$ cat config.mk
export PLATFORM = asap7
export DESIGN_NAME = fetch_unit
export DESIGN_NICKNAME = d
export VERILOG_FILES = /design/src/rtl/fetch_unit_pkg.sv /design/src/rtl/fetch_unit_pc_next_logic.sv /design/src/rtl/fetch_unit.sv
export SDC_FILE = /design/constraint.sdc
export NUM_CORES = 1
export LEC_CHECK = 0
export BUFFER_PORTS_ARGS = -buffer_cell BUFx2_ASAP7_75t_R
export CAP_MARGIN = 20
export CORE_ASPECT_RATIO = 2
export CORE_MARGIN = 2.5
export CORE_UTILIZATION = 40
export CORNER = WC
export DETAILED_ROUTE_END_ITERATION = 8
export PLACE_DENSITY = 0.66
export SYNTH_ARGS = -nofsm -noshare
export SYNTH_HDL_FRONTEND = slang
export SYNTH_SLANG_ARGS = --single-unit
$ cat constraint.sdc
# times in ps, capacitances in fF
create_clock -name clock -period 590 [get_ports clock]
set_input_delay 118 -clock clock [delete_from_list [all_inputs] [get_ports clock]]
set_output_delay 118 -clock clock [all_outputs]
set_load 1 [all_outputs]
$ cat src/rtl/fetch_unit_pkg.sv
// Shared encodings for the fetch unit: opcodes, special sub-opcodes,
// the halt instruction and the fetch FSM state codes.
package fetch_unit_pkg;

    localparam int INSTR_W = 9;

    localparam logic [3:0] OP_ADD  = 4'b0000;
    localparam logic [3:0] OP_SUB  = 4'b0001;
    localparam logic [3:0] OP_AND  = 4'b0010;
    localparam logic [3:0] OP_OR   = 4'b0011;
    localparam logic [3:0] OP_LD   = 4'b0100;
    localparam logic [3:0] OP_ST   = 4'b0101;
    localparam logic [3:0] OP_BEQ  = 4'b0110;
    localparam logic [3:0] OP_SPEC = 4'b0111;
    localparam logic [3:0] OP_BLT  = 4'b1000;
    localparam logic [3:0] OP_JMP  = 4'b1001;
    localparam logic [3:0] OP_LI   = 4'b1010;

    localparam logic [2:0] SUB_NOP  = 3'b000;
    localparam logic [2:0] SUB_INC  = 3'b001;
    localparam logic [2:0] SUB_HALT = 3'b010;
    localparam logic [2:0] SUB_NOT  = 3'b011;

    localparam logic [INSTR_W-1:0] HALT_INSTR = 9'b011100010;

    localparam logic [1:0] ST_IDLE   = 2'd0;
    localparam logic [1:0] ST_RUN    = 2'd1;
    localparam logic [1:0] ST_HALTED = 2'd2;

    function automatic logic [INSTR_W-1:0] mk_special(input logic [2:0] sub);
        return {OP_SPEC, 2'b00, sub};
    endfunction

endpackage

$ cat src/rtl/fetch_unit_pc_next_logic.sv
// Next-PC selection: halt hold, jump, taken branch, else wrapping increment.
module pc_next_logic #(
    parameter int PC_W = 10
) (
    input  logic [PC_W-1:0] pc,
    input  logic            done_ctrl,
    input  logic            jmp_ctrl,
    input  logic            branch,
    input  logic            branch_taken,
    input  logic [PC_W-1:0] target_addr,
    output logic [PC_W-1:0] pc_next,
    output logic            halt_req
);

    logic [PC_W-1:0] pc_inc;

    // Natural overflow of the PC_W-bit add gives the modulo wrap.
    assign pc_inc   = pc + {{(PC_W-1){1'b0}}, 1'b1};
    assign halt_req = done_ctrl;

    always_comb begin
        pc_next = pc_inc;
        priority case (1'b1)
            done_ctrl:              pc_next = pc;
            jmp_ctrl:               pc_next = target_addr;
            (branch & branch_taken): pc_next = target_addr;
            default:                pc_next = pc_inc;
        endcase
    end

endmodule

$ cat src/rtl/fetch_unit.sv
// Instruction fetch FSM: holds the PC, presents instructions while
// running, and counts retired instructions between starts and halts.
module fetch_unit
    import fetch_unit_pkg::*;
#(
    parameter int PC_W  = 10,
    parameter int CNT_W = 16
) (
    input  logic               clock,
    input  logic               reset,
    input  logic               start,
    input  logic [PC_W-1:0]    start_addr,
    output logic [PC_W-1:0]    imem_addr,
    input  logic [INSTR_W-1:0] imem_data,
    output logic [INSTR_W-1:0] instruction,
    output logic               instr_valid,
    input  logic               branch,
    input  logic               branch_taken,
    input  logic               jmp_ctrl,
    input  logic               done_ctrl,
    input  logic [PC_W-1:0]    target_addr,
    output logic               halted,
    output logic [CNT_W-1:0]   instr_count
);

    logic [1:0]       state_q, state_d;
    logic [PC_W-1:0]  pc_q, pc_d;
    logic [CNT_W-1:0] cnt_q, cnt_d;
    logic             halted_q, halted_d;
    logic [PC_W-1:0]  pc_nxt;
    logic             halt_req;
    logic             running;

    pc_next_logic #(.PC_W(PC_W)) u_pc_next (
        .pc           (pc_q),
        .done_ctrl    (done_ctrl),
        .jmp_ctrl     (jmp_ctrl),
        .branch       (branch),
        .branch_taken (branch_taken),
        .target_addr  (target_addr),
        .pc_next      (pc_nxt),
        .halt_req     (halt_req)
    );

    assign running = (state_q == ST_RUN);

    always_comb begin
        state_d = state_q;
        pc_d    = pc_q;
        cnt_d   = cnt_q;
        case (state_q)
            ST_IDLE, ST_HALTED: begin
                if (start) begin
                    state_d = ST_RUN;
                    pc_d    = start_addr;
                    cnt_d   = '0;
                end
            end
            ST_RUN: begin
                // Every RUN edge retires one instruction, the halt included.
                pc_d  = pc_nxt;
                cnt_d = (&cnt_q) ? cnt_q : cnt_q + {{(CNT_W-1){1'b0}}, 1'b1};
                if (halt_req) begin
                    state_d = ST_HALTED;
                end
            end
            default: begin
                state_d = ST_IDLE;
            end
        endcase
        halted_d = (state_d == ST_HALTED);
    end

    always_ff @(posedge clock or posedge reset) begin
        if (reset) begin
            state_q  <= ST_IDLE;
            pc_q     <= '0;
            cnt_q    <= '0;
            halted_q <= 1'b0;
        end else begin
            state_q  <= state_d;
            pc_q     <= pc_d;
            cnt_q    <= cnt_d;
            halted_q <= halted_d;
        end
    end

    assign imem_addr   = pc_q;
    assign instruction = running ? imem_data : HALT_INSTR;
    assign instr_valid = running;
    assign halted      = halted_q;
    assign instr_count = cnt_q;

endmodule

$ cat asap7_excerpts/config.mk
# Excerpt of asap7/config.mk
# A value set with ?= is a default, which the design's own settings replace.
export DONT_USE_CELLS          = *x1p*_ASAP7* *xp*_ASAP7*
export DONT_USE_CELLS          += SDF* ICG*
export IO_PLACER_H             ?= M4
export IO_PLACER_V             ?= M5
export MIN_ROUTING_LAYER       ?= M2
export MIN_CLK_ROUTING_LAYER   ?= M4
export MAX_ROUTING_LAYER       ?= M7
$ cat asap7_excerpts/tech.lef
# Excerpt of asap7/lef/asap7_tech_1x_201209.lef
LAYER M1
  TYPE ROUTING ;
  DIRECTION VERTICAL ;
  PITCH 0.036 ;
  WIDTH 0.018 ;
END M1
LAYER M2
  TYPE ROUTING ;
  DIRECTION HORIZONTAL ;
  WIDTH 0.018 ;
  PITCH 0.045 0.036 ;
END M2
LAYER M3
  TYPE ROUTING ;
  DIRECTION VERTICAL ;
  PITCH 0.036 ;
  WIDTH 0.018 ;
END M3
LAYER M4
  TYPE ROUTING ;
  DIRECTION HORIZONTAL ;
  PITCH 0.048 ;
  WIDTH 0.024 ;
END M4
LAYER M5
  TYPE ROUTING ;
  DIRECTION VERTICAL ;
  PITCH 0.048 ;
  WIDTH 0.024 ;
END M5
LAYER M6
  TYPE ROUTING ;
  DIRECTION HORIZONTAL ;
  PITCH 0.064 ;
  WIDTH 0.032 ;
END M6
LAYER M7
  TYPE ROUTING ;
  DIRECTION VERTICAL ;
  PITCH 0.064 ;
  WIDTH 0.032 ;
  TYPE ROUTING ;
  DIRECTION VERTICAL ;
END M7
# Excerpt of asap7/lef/asap7sc7p5t_28_R_1x_220121a.lef
SITE asap7sc7p5t
  CLASS CORE ;
  SIZE 0.054 BY 0.270 ;
END asap7sc7p5t
$ cat asap7_excerpts/setRC.tcl
# Excerpt of asap7/setRC.tcl
# kohm/um and fF/um, for estimates until the routed wires are extracted.
set_layer_rc -layer M2 -resistance 4.62311E-02 -capacitance 1.84542E-01
set_layer_rc -layer M3 -resistance 3.63251E-02 -capacitance 1.53955E-01
set_layer_rc -layer M4 -resistance 2.03083E-02 -capacitance 1.89434E-01
set_layer_rc -layer M5 -resistance 1.93005E-02 -capacitance 1.71593E-01
set_layer_rc -layer M6 -resistance 1.18619E-02 -capacitance 1.76146E-01
set_layer_rc -layer M7 -resistance 1.25311E-02 -capacitance 1.47030E-01
set_wire_rc -signal -resistance 3.23151E-02 -capacitance 1.73323E-01
set_wire_rc -clock -resistance 5.13971E-02 -capacitance 1.44549E-01
$ cat asap7_excerpts/cells.lib
/* Excerpt of the cell library that the flow read, with its values unchanged. It holds, for a
   selection of cell families, the type with the most instances after synthesis of the first run.
   Some cells of the worst setup path after synthesis of the first run are included. Delay tables
   are given for some arcs of that path. All files have the units and conditions of the first. Other
   cells, attributes and tables are omitted. */
/* asap7/lib/NLDM/asap7sc7p5t_AO_RVT_SS_nldm_211120.lib.gz */
library (asap7sc7p5t_AO_RVT_SS_nldm_211120) {
  delay_model : table_lookup;
  capacitive_load_unit (1,ff);
  leakage_power_unit : "1pW";
  time_unit : "1ps";
  voltage_unit : "1V";
  nom_temperature : 100;
  nom_voltage : 0.63;
  operating_conditions (PVT_0P63V_100C) {
    process : 1;
    temperature : 100;
    voltage : 0.63;
  }
  cell (AO21x1_ASAP7_75t_R) {
    area : 0.08748;
    leakage_power () {
      value : 1595.57;
    }
    pin (Y) {
      direction : output;
      function : "(A1 * A2) + (B)";
    }
    pin (A1) {
      direction : input;
      capacitance : 0.514506;
    }
    pin (A2) {
      direction : input;
      capacitance : 0.528252;
    }
    pin (B) {
      direction : input;
      capacitance : 0.529141;
    }
  }
}
/* asap7/lib/NLDM/asap7sc7p5t_INVBUF_RVT_SS_nldm_220122.lib.gz */
library (asap7sc7p5t_INVBUF_RVT_SS_nldm_211120) {
  lu_table_template (delay_template_7x7_x1) {
    variable_1 : input_net_transition;
    variable_2 : total_output_net_capacitance;
  }
  cell (BUFx6f_ASAP7_75t_R) {
    area : 0.1458;
    pin (Y) {
      direction : output;
      function : "A";
      timing () {
        related_pin : "A";
        timing_sense : positive_unate;
        timing_type : combinational;
        cell_fall (delay_template_7x7_x1) {
          index_1 ("5, 10, 20, 40, 80, 160, 320");
          index_2 ("2.88, 5.76, 11.52, 23.04, 46.08, 92.16, 184.32");
          values ( \
            "23.4347, 26.8166, 32.4494, 42.4492, 61.4884, 99.0754, 174.014", \
            "25.3251, 28.6431, 34.2268, 44.2316, 63.2571, 100.827, 175.808", \
            "28.8082, 32.1925, 37.8381, 47.8333, 66.8814, 104.484, 179.415", \
            "35.6888, 39.0962, 44.7122, 54.6717, 73.7153, 111.175, 186.126", \
            "45.8207, 49.4843, 55.4354, 65.6246, 84.6795, 122.125, 197.015", \
            "59.1864, 63.2342, 69.599, 80.1976, 99.4632, 136.81, 211.456", \
            "76.2117, 80.7925, 87.8708, 99.0524, 118.571, 156.154, 230.7" \
          );
        }
      }
    }
    pin (A) {
      direction : input;
      capacitance : 1.11924;
    }
  }
  cell (INVx1_ASAP7_75t_R) {
    area : 0.04374;
    leakage_power () {
      value : 707.158;
    }
    pin (Y) {
      direction : output;
      function : "!A";
    }
    pin (A) {
      direction : input;
      capacitance : 0.578766;
    }
  }
}
/* asap7/lib/NLDM/asap7sc7p5t_SEQ_RVT_SS_nldm_220123.lib */
library (asap7sc7p5t_SEQ_RVT_SS_nldm_220123) {
  cell (DFFASRHQNx1_ASAP7_75t_R) {
    area : 0.37908;
    leakage_power () {
      value : 4004.39;
    }
    pin (QN) {
      direction : output;
      function : "IQN";
    }
    pin (CLK) {
      direction : input;
      capacitance : 0.433982;
    }
    pin (D) {
      direction : input;
      capacitance : 0.527811;
    }
    pin (RESETN) {
      direction : input;
      capacitance : 0.704025;
    }
    pin (SETN) {
      direction : input;
      capacitance : 1.02641;
    }
    ff (IQN,IQNN) {
      clear : "!SETN";
      clocked_on : "CLK";
      next_state : "!D";
      preset : "!RESETN";
    }
  }
}
/* asap7/lib/NLDM/asap7sc7p5t_SIMPLE_RVT_SS_nldm_211120.lib.gz */
library (asap7sc7p5t_SIMPLE_RVT_SS_nldm_211120) {
  lu_table_template (delay_template_7x7_x1) {
    variable_1 : input_net_transition;
    variable_2 : total_output_net_capacitance;
  }
  cell (OR3x1_ASAP7_75t_R) {
    area : 0.08748;
    leakage_power () {
      value : 1201.74;
    }
    pin (Y) {
      direction : output;
      function : "(A) + (B) + (C)";
    }
    pin (A) {
      direction : input;
      capacitance : 0.549179;
    }
    pin (B) {
      direction : input;
      capacitance : 0.510903;
    }
    pin (C) {
      direction : input;
      capacitance : 0.511424;
    }
  }
  cell (OR4x1_ASAP7_75t_R) {
    area : 0.10206;
    pin (Y) {
      direction : output;
      function : "(A) + (B) + (C) + (D)";
      timing () {
        related_pin : "B";
        timing_sense : positive_unate;
        timing_type : combinational;
        cell_fall (delay_template_7x7_x1) {
          index_1 ("5, 10, 20, 40, 80, 160, 320");
          index_2 ("0.72, 1.44, 2.88, 5.76, 11.52, 23.04, 46.08");
          values ( \
            "53.5933, 59.8954, 70.001, 86.7188, 116.28, 172.637, 284.142", \
            "54.46, 60.7786, 70.8689, 87.5914, 117.189, 173.514, 285.011", \
            "56.2461, 62.5703, 72.6589, 89.3761, 118.943, 175.312, 286.807", \
            "60.2463, 66.5584, 76.6712, 93.4106, 122.963, 179.326, 290.829", \
            "68.0551, 74.5163, 84.7357, 101.497, 131.176, 187.468, 298.966", \
            "79.5323, 86.1476, 96.8014, 114.194, 144.554, 201.183, 312.567", \
            "98.5122, 105.698, 116.668, 134.674, 165.344, 222.549, 334.694" \
          );
        }
      }
    }
    pin (A) {
      direction : input;
      capacitance : 0.553988;
    }
    pin (B) {
      direction : input;
      capacitance : 0.50988;
    }
    pin (C) {
      direction : input;
      capacitance : 0.505853;
    }
    pin (D) {
      direction : input;
      capacitance : 0.524946;
    }
  }
}
# Word-level counts from Yosys, hierarchy flattened
# Index checks and enable logic that the tools add are counted.
[word_totals]
ff_bits = 29
input_bits = 36
out_inout_bits = 37
[op_classes]
reduce_logical = 6
eq_ne = 6
n_bitwise = 1
add_sub_neg = 2
mux = 12
[op_table]
columns = ["cell", "count"]
rows = [
  ["10-bit 2-to-1 mux", 4],
  ["16-bit 2-to-1 mux", 2],
  ["16-bit one-hot mux with 2 select lines", 1],
  ["10-bit one-hot mux with 2 select lines", 1],
  ["16-bit by 1-bit adder with 16-bit output (second input constant)", 1],
  ["16-bit AND reduction", 1],
  ["10-bit by 1-bit adder with 10-bit output (second input constant)", 1],
  ["9-bit 2-to-1 mux", 1],
  ["2-bit != test (second input constant)", 3],
  ["3-bit AND reduction", 2],
  ["2-bit == test (second input constant)", 2],
  ["2-bit 2-to-1 mux", 2],
  ["2-bit one-hot mux with 2 select lines", 1],
  ["2-bit by 1-bit == test with 1-bit output (second input constant)", 1],
  ["2-bit zero test", 1],
  ["2-bit nonzero test", 1],
  ["2-bit OR reduction", 1],
  ["1-bit AND", 1],
]

# Logic depth before layout (Yosys ltp)
# Gate-level depths: netlist of the first run.
[logic_depth]
word_depth = 5
depth_mapped = 8
mapped_depth_nobuf = 6

# Cells and area by module
# A second synthesis of the first run with hierarchy kept.
[unflattened]
cells_unflattened = 252
area_unflattened_um2 = 30.545
[modules_own_cells]
columns = ["module", "area_each_um2", "cells_per_inst", "seq_area_each_um2", "n_inst"]
rows = [
  ["fetch_unit", 24.276, 190, 10.614, 1],
  ["pc_next_logic", 6.269, 62, 0.000, 1],
]

# Worst setup path before layout of the first run
# OpenSTA, ideal clock, no wires.
[synth_path]
path_type = "reg-to-reg"
start = "register cnt_q[1] (netlist: instr_count[1])"
end = "register cnt_q[2] (netlist: instr_count[2])"
setup_ps = 33.0
path_slack_ps = 104.7
stages_incl_launch_ff = 8
t_arrival_ps = 452.4
n_path_buf = 2
cell_sequence = "DFFASRHQNx1 > OR4x1 > BUFx6f > OR5x1 > OAI21x1 > AND2x4 > AO32x1 > BUFx3"
[synth_via]
elab_chain_cells = 3
[synth_lines]
columns = ["element", "line", "rtl"]
rows = [
  ["start, declared", "fetch_unit.sv:28", "logic [CNT_W-1:0] cnt_q, cnt_d;"],
  ["start signal, assigned", "fetch_unit.sv:83", "cnt_q <= cnt_d;"],
  ["16-bit by 1-bit adder with 16-bit output / 16-bit AND reduction (equally long branches)", "fetch_unit.sv:62", "cnt_d = (&cnt_q) ? cnt_q : cnt_q + {{(CNT_W-1){1'b0}}, 1'b1};"],
  ["16-bit 2-to-1 mux / 2-bit != test (equally long branches)", "n/a", ""],
  ["16-bit one-hot mux with 2 select lines / 3-bit AND reduction (equally long branches)", "n/a", ""],
]
# Several ways; a longest one is shown, not always the timed one. The select of a mux whose other input is x is not followed.
# A chain may end at the register's enable or synchronous reset.

# Final worst setup path of the first run
[layout_path]
start = "register state_q[0]"
end = "output port instr_valid"
[layout_via]
elab_chain_cells = 1
[layout_lines]
columns = ["element", "line", "rtl"]
rows = [
  ["start, declared", "fetch_unit.sv:26", "logic [1:0] state_q, state_d;"],
  ["start signal, assigned", "fetch_unit.sv:81", "state_q <= state_d;"],
  ["2-bit by 1-bit == test with 1-bit output", "fetch_unit.sv:45", "assign running = (state_q == ST_RUN);"],
  ["end, declared", "fetch_unit.sv:16", "output logic instr_valid,"],
]
# No other way between the ends.

# The excerpt's cells in the synthesized netlist of the first run
[synth_cells_by_type]
columns = ["lib_cell", "count", "total_area_um2"]
rows = [
  ["INVx1", 30, 1.312],
  ["DFFASRHQNx1", 28, 10.614],
  ["AO21x1", 26, 2.274],
  ["OR3x1", 17, 1.487],
  ["OR4x1", 4, 0.408],
  ["BUFx6f", 1, 0.146],
  ["types not in the excerpt (24)", 106, 11.431],
  ["total", 212, 27.673],
]

# Cell delays on the worst setup path before layout of the first run
# OpenSTA, ideal clock, no wires.
[synth_launch]
path_type = "reg-to-reg"
launch_clock_arrival_ps = 0.0
[synth_path_arcs]
columns = ["lib_cell", "pins", "edges", "input_transition_ps", "load_fF", "arc_delay_ps"]
rows = [
  ["DFFASRHQNx1", "CLK -> QN", "rise -> fall", 0.0, 2.42, 97.5],
  ["OR4x1", "B -> Y", "fall -> fall", 55.2, 1.12, 66.7],
  ["BUFx6f", "A -> Y", "fall -> fall", 27.1, 6.42, 35.3],
  ["OR5x1", "E -> Y", "fall -> fall", 18.3, 1.41, 80.2],
  ["OAI21x1", "A2 -> Y", "fall -> rise", 34.5, 5.86, 55.4],
  ["AND2x4", "B -> Y", "rise -> rise", 95.3, 5.01, 53.3],
  ["AO32x1", "B1 -> Y", "rise -> rise", 27.9, 0.59, 39.1],
  ["BUFx3", "A -> Y", "rise -> rise", 20.1, 0.53, 24.8],
]
[synth_capture]
t_arrival_ps = 452.4
required_ps = 557.0
path_slack_ps = 104.7

==> results.cfg, run 1 <==
[cells_and_area]
seqCellArea_um2 = 10.6
layout.nets = 342
final_common_cell = BUFx2
antenna_cells = 0
area_growth_syn_to_layout_pct = 30.8
multiInputGateArea_um2 = 14.4
fillCellCount = 423
drive_gt1_share_pct = 40.0
final_cell_mix = 75 x BUFx2, 29 x INVx1, 28 x DFFASRHQNx1, 28 x TIEHIx1, 26 x AO21x1
postLayoutCoreUtil_pct = 54.7
fin_cells = 389

[clocking]
ctsResizeCount = 0
postCtsSetupBuffers = 0
cts_tree = built
cts_hold_buf = 0
clock-root-buffer = BUFx4
clk_latency_ps = 80
cts_made_buffers = 3
cts_max_level = 1
clockBufferDepth = 2
path_clk_slew_ps = 43
clock-sinks = 28

[setup_path]
r2r_slack_ps = 114
cp-start-kind = register
reg2reg_to = instr_count[5]
cp_max_fo = 18
r2r_start = instr_count[8]
critical_path_class = reg -> out
rr_worst_depth = 5
cp.required_ps = 472
endpoint_kind = output pin
arrival_ps = 373

[pwr]
switching_share_pct = 38.6
p_leak_uw = 0.357
power_density_nw_per_um2 = 4720
power_frac_seq_pct = 34.7
pwr-share-comb_pct = 50.7
ir_drop_mv = 3.12
p_switching_uw = 65.9
clkPwrFrac_pct = 14.6
p_int_uw = 105

[yosys]
yosys_register_bits = 28
yosysWarnings = 1
syn-instance-count = 212
synth-simple-area-share_pct = 19.5
ys.flop_type = DFFASRHQNx1
synth_xor_xnor_area_share_pct = 4.06
ys_async_sr_fraction_pct = 100
synthesis.area_um2 = 27.7
yosys.area_share.adder_pct = 0
ys_seq_area_share_pct = 38.4
synth_cell_type_count = 30
synth_comb_area_leader = compound AO/OA/AOI/OAI gates
synth-compound-area-share_pct = 28.7
syn_avg_cell_area_um2 = 0.131

[grt]
gr-total-overflow = 0
grt_max_degree = 29
grtUsageTotal_pct = 5.24
grt_pass1_wl_um = 1210
grt_pass1_vias = 2343

[timing]
finalCritPeriodShare_pct = 83.2
clock_skew_ps = 4.81
slew_headroom_pct = 38.6
slew_viol_final = 0
finalCriticalPeriod_ps = 491
fin_tns_setup_ps = 0
fmax_mhz = 2040
tightest_slew_ps = 197
fin_ws_ps = 99.1
hold_viol_final = 0
rsz0062_at_grt = no
setup_violations = 0

[drt]
finalWirelength_um = 801
drt_iter0_markers = 52
first_pass_iters = 2
ant_nets = 0
vias = 2371
avgRoutedWirePerCell_um = 2.06
drc = 0
avgViaCountPerCell = 6.10

[placement]
numPortBuffers = 72
pre_cts_slack_ps = 122
hpwl_um = 661
placed_cells = 385
gp_congestion = 0.494

[flow_run]
cap_violations = 0

[worst_hold_path]
whs_endpoint = instr_count[15]
min_from = start
hold_class = in -> reg
min_delay_path_depth = 2

[floorplan]
die_h_um = 16.8
fp.dieArea_um2 = 182
fp.dieW_um = 10.9
io_pins = 73
core_area_um2 = 66.1
initial_utilization_pct = 41.8
rows = 42

[status]
status = finished, final reports clean
-- per-layer routing --
layer | routed length [µm] | global-route usage [%]
M7 | 0 | 0
M6 | 0 | 0
M5 | 106 | 4.45
M4 | 66 | 2.14
M3 | 402 | 11.1
M2 | 225 | 8.06
-- cell families (layout without fill, tap and decap cells) --
group | after synthesis | after routing
other | 1 | 28
AO/OA/AOI/OAI | 72 | 72
flip-flops | 28 | 28
buffers and inverters | 46 | 112
XOR/XNOR | 7 | 7
AND/OR/NAND/NOR | 58 | 58
-- state kept, by name, indices dropped and copies added, names as in the netlist --
| signal | flops |
|---|---|
| state_q | 1 |
| instr_count | 16 |
| imem_addr | 10 |
| halted | 1 |
-- cell usage after synthesis, types with 4 or more instances --
cell         number  area [µm²]
NAND2x1           7       0.612
XNOR2x2           7        1.12
BUFx3             4       0.350
OR3x1            17        1.49
NOR2x1            4       0.350
BUFx2             8       0.583
AO221x1           6       0.875
AO22x1            6       0.787
AND3x1           10       0.875
AND2x2            5       0.437
AO21x1           26        2.27
OAI21x1           6       0.700
DFFASRHQNx1      28        10.6
OA211x2           4       0.467
OA21x2           16        1.63
INVx1            30        1.31
OR4x1             4       0.408
-- critical path: stages, from the launching register on --
cell and delay [ps]:
DFFASRHQNx1 108, INVx2 43, NAND2x1 27, INVx2 61
BUFx2 52
-- power groups by stage --
stage | sequential [µW] | clock [µW] | combinational [µW]
after floorplan | 57.4 | 0 | 68.0
after global placement | 60.2 | 0 | 87.3
after detailed placement | 60.5 | 0 | 87.6
after CTS | 59.4 | 25.6 | 87.9
after global routing | 60.5 | 27.0 | 92.0
final | 59.3 | 25.0 | 86.7
-- how the worst max path moves through the flow --
stage	from	endpoint	slack, ps	depth (start not counted)
2_1_floorplan	instr_count[1]	instr_count[2]	105	7
3_3_place_gp	instr_count[8]	instr_count[5]	125	5
3_5_place_dp	instr_count[8]	instr_count[5]	122	5
4_1_cts	state_q[0]	instr_valid	95	4
5_1_grt	state_q[0]	instr_valid	78	4
6_report	state_q[0]	instr_valid	99	4
-- layout make-up --
class	count	area share, %
tie cells	28	3.38
flip-flops and latches	28	29.3
clock buffers	4	1.33
repair buffers	75	15.1
well taps	84	6.77
inverters	33	4.15
multi-input cells	137	39.9
-- metrics by stage --
step | hold slack, ps | area [µm²] | total power (µW)
after floorplan | 87.3 | 28.9 | 125
after global placement | 93.1 | 35.7 | 147
after detailed placement | 92.7 | 35.7 | 148
after CTS | 48.7 | 36.2 | 173
after global routing | 47.2 | 36.2 | 179
final | 51.1 | 36.2 | 171
Note: power is estimated with default switching activity, not from simulation.
==> run 2, diff against run 1 <==
==> constraint.sdc (replaced) <==
# times in ps, capacitances in fF
create_clock -name clock -period 500 [get_ports clock]
set_input_delay 100 -clock clock [delete_from_list [all_inputs] [get_ports clock]]
set_output_delay 100 -clock clock [all_outputs]
set_load 1 [all_outputs]
==> run 2 against run 1 <==
Effect of this change:
- die area unchanged
- core utilization increased by 0.51 points
- highest routed layer unchanged
- largest cell class unchanged
- worst setup slack got worse by 71 ps
- clock power decreased by 5%
- combinational power increased by 27%
- via count increased by 2.7%
- critical path type unchanged
- register-to-register slack got worse by 78 ps
- first-iteration DRC count increased by 62%
- largest power group unchanged
- hold slack got worse by 18 ps
==> results.cfg, run 2 (synthesized netlist as in run 1, its figures left out) <==
[setup_path]
cp.required_ps = 400
reg2reg_to = instr_count[3]
cp_max_fo = 18
r2r_start = instr_count[9]
cp-start-kind = register
critical_path_class = reg -> out
rr_worst_depth = 5
endpoint_kind = output pin
r2r_slack_ps = 36
arrival_ps = 372

[timing]
hold_viol_final = 0
clock_skew_ps = 5.76
setup_violations = 0
fmax_mhz = 2120
slew_viol_final = 0
rsz0062_at_grt = no
fin_ws_ps = 28.3
hold_slack_ps = 33.5
finalCriticalPeriod_ps = 472
fin_tns_setup_ps = 0
slew_headroom_pct = 39.8
tightest_slew_ps = 193
finalCritPeriodShare_pct = 94.3

[pwr]
p_leak_uw = 0.361
power_density_nw_per_um2 = 5470
ir_drop_mv = 3.71

[clocking]
path_clk_slew_ps = 42
cts_tree = built
cts_made_buffers = 3
clock-sinks = 28
postCtsSetupBuffers = 0
clk_latency_ps = 80
clockBufferDepth = 2
cts_max_level = 1
clock-root-buffer = BUFx4

[status]
status = finished, final reports clean

[drt]
routed.top_layer = M5
m3_length_um = 433
drt_iter0_markers = 84
avgRoutedWirePerCell_um = 2.06
routed-wl-m4_um = 61
finalWirelength_um = 814
drt-m2-wl_um = 232
drc = 0
avgViaCountPerCell = 6.16
ant_nets = 0
vias = 2435
first_pass_iters = 3

[floorplan]
rows = 42
initial_utilization_pct = 41.8
core_area_um2 = 66.1
die_h_um = 16.8
io_pins = 73
fp.dieArea_um2 = 182
fp.dieW_um = 10.9

[grt]
grt_pass1_wl_um = 1230
gr-total-overflow = 0
grtUsageTotal_pct = 5.28
grt_max_degree = 29
grt_pass1_vias = 2394

[cells_and_area]
layout.nets = 349
area_growth_syn_to_layout_pct = 32.0
final_common_cell = BUFx2
design_area_um2 = 36.5
antenna_cells = 0
final_cell_mix = 82 x BUFx2, 29 x INVx1, 28 x DFFASRHQNx1, 28 x TIEHIx1, 26 x AO21x1
fillCellCount = 408
largest_reg_flops = 16
drive_gt1_share_pct = 41.2
postLayoutCoreUtil_pct = 55.2

[placement]
numPortBuffers = 72
post_dp_cell_area_um2 = 36.3
pre_cts_slack_ps = 43.2
hpwl_um = 676
gp_congestion = 0.509

[flow_run]
cap_violations = 0

[worst_hold_path]
min_delay_path_depth = 2
min_from = start
whs_endpoint = instr_count[15]
hold_class = in -> reg
[run 2: cell count changes in the layout (fill, tap and decap cells not counted)]
cell   change
BUFx8      -1
BUFx2      +7
[run 2: what timing repair did]
action,in CTS,in global routing
gates resized for setup,0,0
endpoints found under the setup margin,1,0
endpoints found under the hold margin,0,0
hold buffers,0,0
[run 2: per-stage QoR]
stage | total power [µW] | instances
floorplan | 148 | 239
global placement | 178 | 393
detailed placement | 179 | 393
CTS | 202 | 395
global route | 209 | 395
finish | 200 | 395
[run 2: critical path, stage by stage (launching register included)]
cell         delay, ps
DFFASRHQNx1        107
INVx2               44
NAND2x1             31
INVx2               59
BUFx2               51
[run 2: metal layers]
layer | GRT usage (%) | vias up
M2 | 8.18 | 1310
M5 | 3.57 | 0
M7 | 0 | -
M3 | 11.8 | 139
M4 | 2.05 | 68
M6 | 0 | 0
M1 | - | 918
[run 2: worst max path at each step]
stage	startpoint	to	slack (ps)	cells after the start
3_5_place_dp	instr_count[9]	instr_count[5]	43	5
6_report	state_q[0]	instr_valid	28	4
3_3_place_gp	instr_count[9]	instr_count[5]	48	5
5_1_grt	state_q[0]	instr_valid	10	4
2_1_floorplan	instr_count[1]	instr_count[2]	15	7
4_1_cts	state_q[0]	instr_valid	24	4
[run 2: report_power, final]
part           switching [µW]  total (µW)  internal (µW)
clock                    15.2        23.8           8.59
combinational            53.6         110           55.8
sequential               9.53        66.3           56.7
total                    78.4         200            121
[run 2: area by class of cell]
class                      count  area (µm²)  share of cell area, %
clock buffer                   3       0.306                  0.838
inverter                      33        1.50                   4.11
multi-input combinational    137        14.4                   39.6
sequential                    28        10.6                   29.1
tap                           84        2.45                   6.71
tie                           28        1.22                   3.35
timing repair buffer          82        5.98                   16.4
==> run 3, diff against run 2 <==
--- a/config.mk
+++ b/config.mk
@@ -11,8 +11,10 @@
 export CORE_MARGIN = 2.5
 export CORE_UTILIZATION = 40
 export CORNER = WC
+export CTS_BUF_LIST = BUFx4_ASAP7_75t_R
 export DETAILED_ROUTE_END_ITERATION = 8
-export PLACE_DENSITY = 0.66
+export PLACE_DENSITY_LB_ADDON = 0.15
+export REMOVE_ABC_BUFFERS = 1
 export SYNTH_ARGS = -nofsm -noshare
 export SYNTH_HDL_FRONTEND = slang
 export SYNTH_SLANG_ARGS = --single-unit
==> run 3 against run 2 <==
Effect of this change:
- combinational power is essentially flat
- wire length grew 0.49%
- final cell count grew 0.25%
- hold slack lost 3.7 ps
- sequential cell count is the same
- sequential power grew 0.8%
- largest power group unchanged
- die area is the same
- critical path depth is the same
- sequential share of layout area shrank 0.058 points
==> results.cfg, run 3 (synthesized netlist as in run 1, its figures left out) <==
[status]
status = finished, final reports clean

[setup_path]
critPathTopFamily = buffers and inverters
cp.required_ps = 400
rr_worst_depth = 5
worstPathBufferInverterCount = 3
cp_max_fo = 18
r2r_start = instr_count[9]
reg2reg_to = instr_count[1]
r2r_slack_ps = 37
cp-start-kind = register
cp_common_cell = INVx2
cpMaxStageDelayCell = DFFASRHQNx1
endpoint_kind = output pin
cp_slowest_stage_delay_ps = 108
arrival_ps = 368
critical_path_class = reg -> out
cp_cell_sequence = INVx2, NAND2x1, INVx2, BUFx2

[worst_hold_path]
min_delay_path_depth = 2
hold_class = in -> reg
whs_endpoint = instr_count[15]
min_from = start

[placement]
gp_congestion = 0.511
hpwl_um = 677
numPortBuffers = 72

[timing]
finalCriticalPeriod_ps = 468
setup_violations = 0
tightest_slew_ps = 198
finalCritPeriodShare_pct = 93.6
fin_tns_setup_ps = 0
hold_viol_final = 0
slew_headroom_pct = 38.3
hold_slack_ps = 29.9
fmax_mhz = 2140
clock_skew_ps = 5.06
rsz0062_at_grt = no
slew_viol_final = 0

[clocking]
clk_latency_ps = 81
cts_max_level = 1
path_clk_slew_ps = 46
clockBufferDepth = 2
cts_made_buffers = 3
clock-root-buffer = BUFx4
postCtsSetupBuffers = 0
clock-sinks = 28
cts_tree = built

[flow_run]
cap_violations = 0

[drt]
ant_nets = 0
first_pass_iters = 2
vias = 2445
avgViaCountPerCell = 6.17
drc = 0
avgRoutedWirePerCell_um = 2.07
drt_iter0_markers = 39
finalWirelength_um = 818

[cells_and_area]
final_common_cell = BUFx2
drive_gt1_share_pct = 41.3
area_growth_syn_to_layout_pct = 32.2
fillCellCount = 413
layout.nets = 349
largest_reg_flops = 16
final_cell_mix = 82 x BUFx2, 29 x INVx1, 28 x DFFASRHQNx1, 28 x TIEHIx1, 26 x AO21x1
antenna_cells = 0

[floorplan]
io_pins = 73
fp.dieArea_um2 = 182
initial_utilization_pct = 41.8
core_area_um2 = 66.1
die_h_um = 16.8
rows = 42
fp.dieW_um = 10.9

[grt]
grt_max_degree = 29
grt_pass1_vias = 2338
grtUsageTotal_pct = 5.28
gr-total-overflow = 0
grt_pass1_wl_um = 1230

[pwr]
ir_drop_mv = 3.10
power_density_nw_per_um2 = 5500
p_leak_uw = 0.363
-- run 3: cell types whose count changed in the layout (fill, tap and decap cells not counted) --
cell	previous run	this run
INVx3	0	1
-- run 3: how the worst max path moves through the flow --
stage              startpoint        endpoint  slack (ps)  cells after the start
4_1_cts            state_q[0]     instr_valid          29                      4
5_1_grt            state_q[0]     instr_valid          11                      4
2_1_floorplan      state_q[0]  instr_count[5]          -3                      6
3_5_place_dp   instr_count[9]  instr_count[5]          42                      5
6_report           state_q[0]     instr_valid          32                      4
3_3_place_gp   instr_count[9]  instr_count[5]          49                      5
-- run 3: final cells by class --
| class | instances | area, µm² | area share [%] |
|---|---|---|---|
| multi-input cells | 137 | 14.4 | 39.5 |
| clock inverters | 1 | 0.0729 | 0.199 |
| repair buffers | 82 | 5.98 | 16.3 |
| well taps | 84 | 2.45 | 6.69 |
| tie cells | 28 | 1.22 | 3.35 |
| clock buffers | 3 | 0.306 | 0.837 |
| flip-flops and latches | 28 | 10.6 | 29.0 |
| inverters | 33 | 1.50 | 4.10 |
-- run 3: report_power, final --
group | leakage, µW | internal (µW) | switching (µW) | total (µW)
clock | 0.00601 | 9.25 | 16.4 | 25.6
sequential | 0.0591 | 56.7 | 10.1 | 66.8
combinational | 0.297 | 55.8 | 53.0 | 109
-- run 3: worst reg2reg max path: stages, from the launching register on --
cell,delay (ps)
DFFASRHQNx1,111
OR3x1,55
OR5x2,101
OAI21x1,67
AND2x4,60
OA31x2,46
-- run 3: metrics by stage --
stage | setup WS, ps | cell area, µm² | util (%) | instances | power [µW]
5_1_grt | 11.0 | 36.6 | 55.3 | 396 | 212
4_1_cts | 28.7 | 36.6 | 55.3 | 396 | 204
3_3_place_gp | 49.2 | 36.3 | 54.9 | 393 | 179
3_5_place_dp | 41.8 | 36.3 | 54.9 | 393 | 179
2_1_floorplan | -2.65 | 27.8 | - | 226 | 142
6_report | 32.0 | 36.6 | 55.3 | 396 | 201
-- run 3: timing repair --
| item | in CTS | in global routing |
|---|---|---|
| hold buffers | 0 | 0 |
| setup endpoints to repair | 1 | 0 |
| gates resized for setup | 0 | 0 |
| endpoints found under the hold margin | 0 | 0 |
-- run 3: routing by layer --
| layer | GRT usage (%) | share of wire [%] | vias to the layer above | wire length [µm] |
|---|---|---|---|---|
| M6 | 0 | 0 | 0 | 0 |
| M1 | - | - | 919 | - |
| M7 | 0 | 0 | - | 0 |
| M2 | 8.80 | 29 | 1315 | 239 |
| M4 | 2.01 | 8.7 | 59 | 71 |
| M5 | 3.83 | 11 | 0 | 91 |
| M3 | 11.2 | 51 | 152 | 415 |
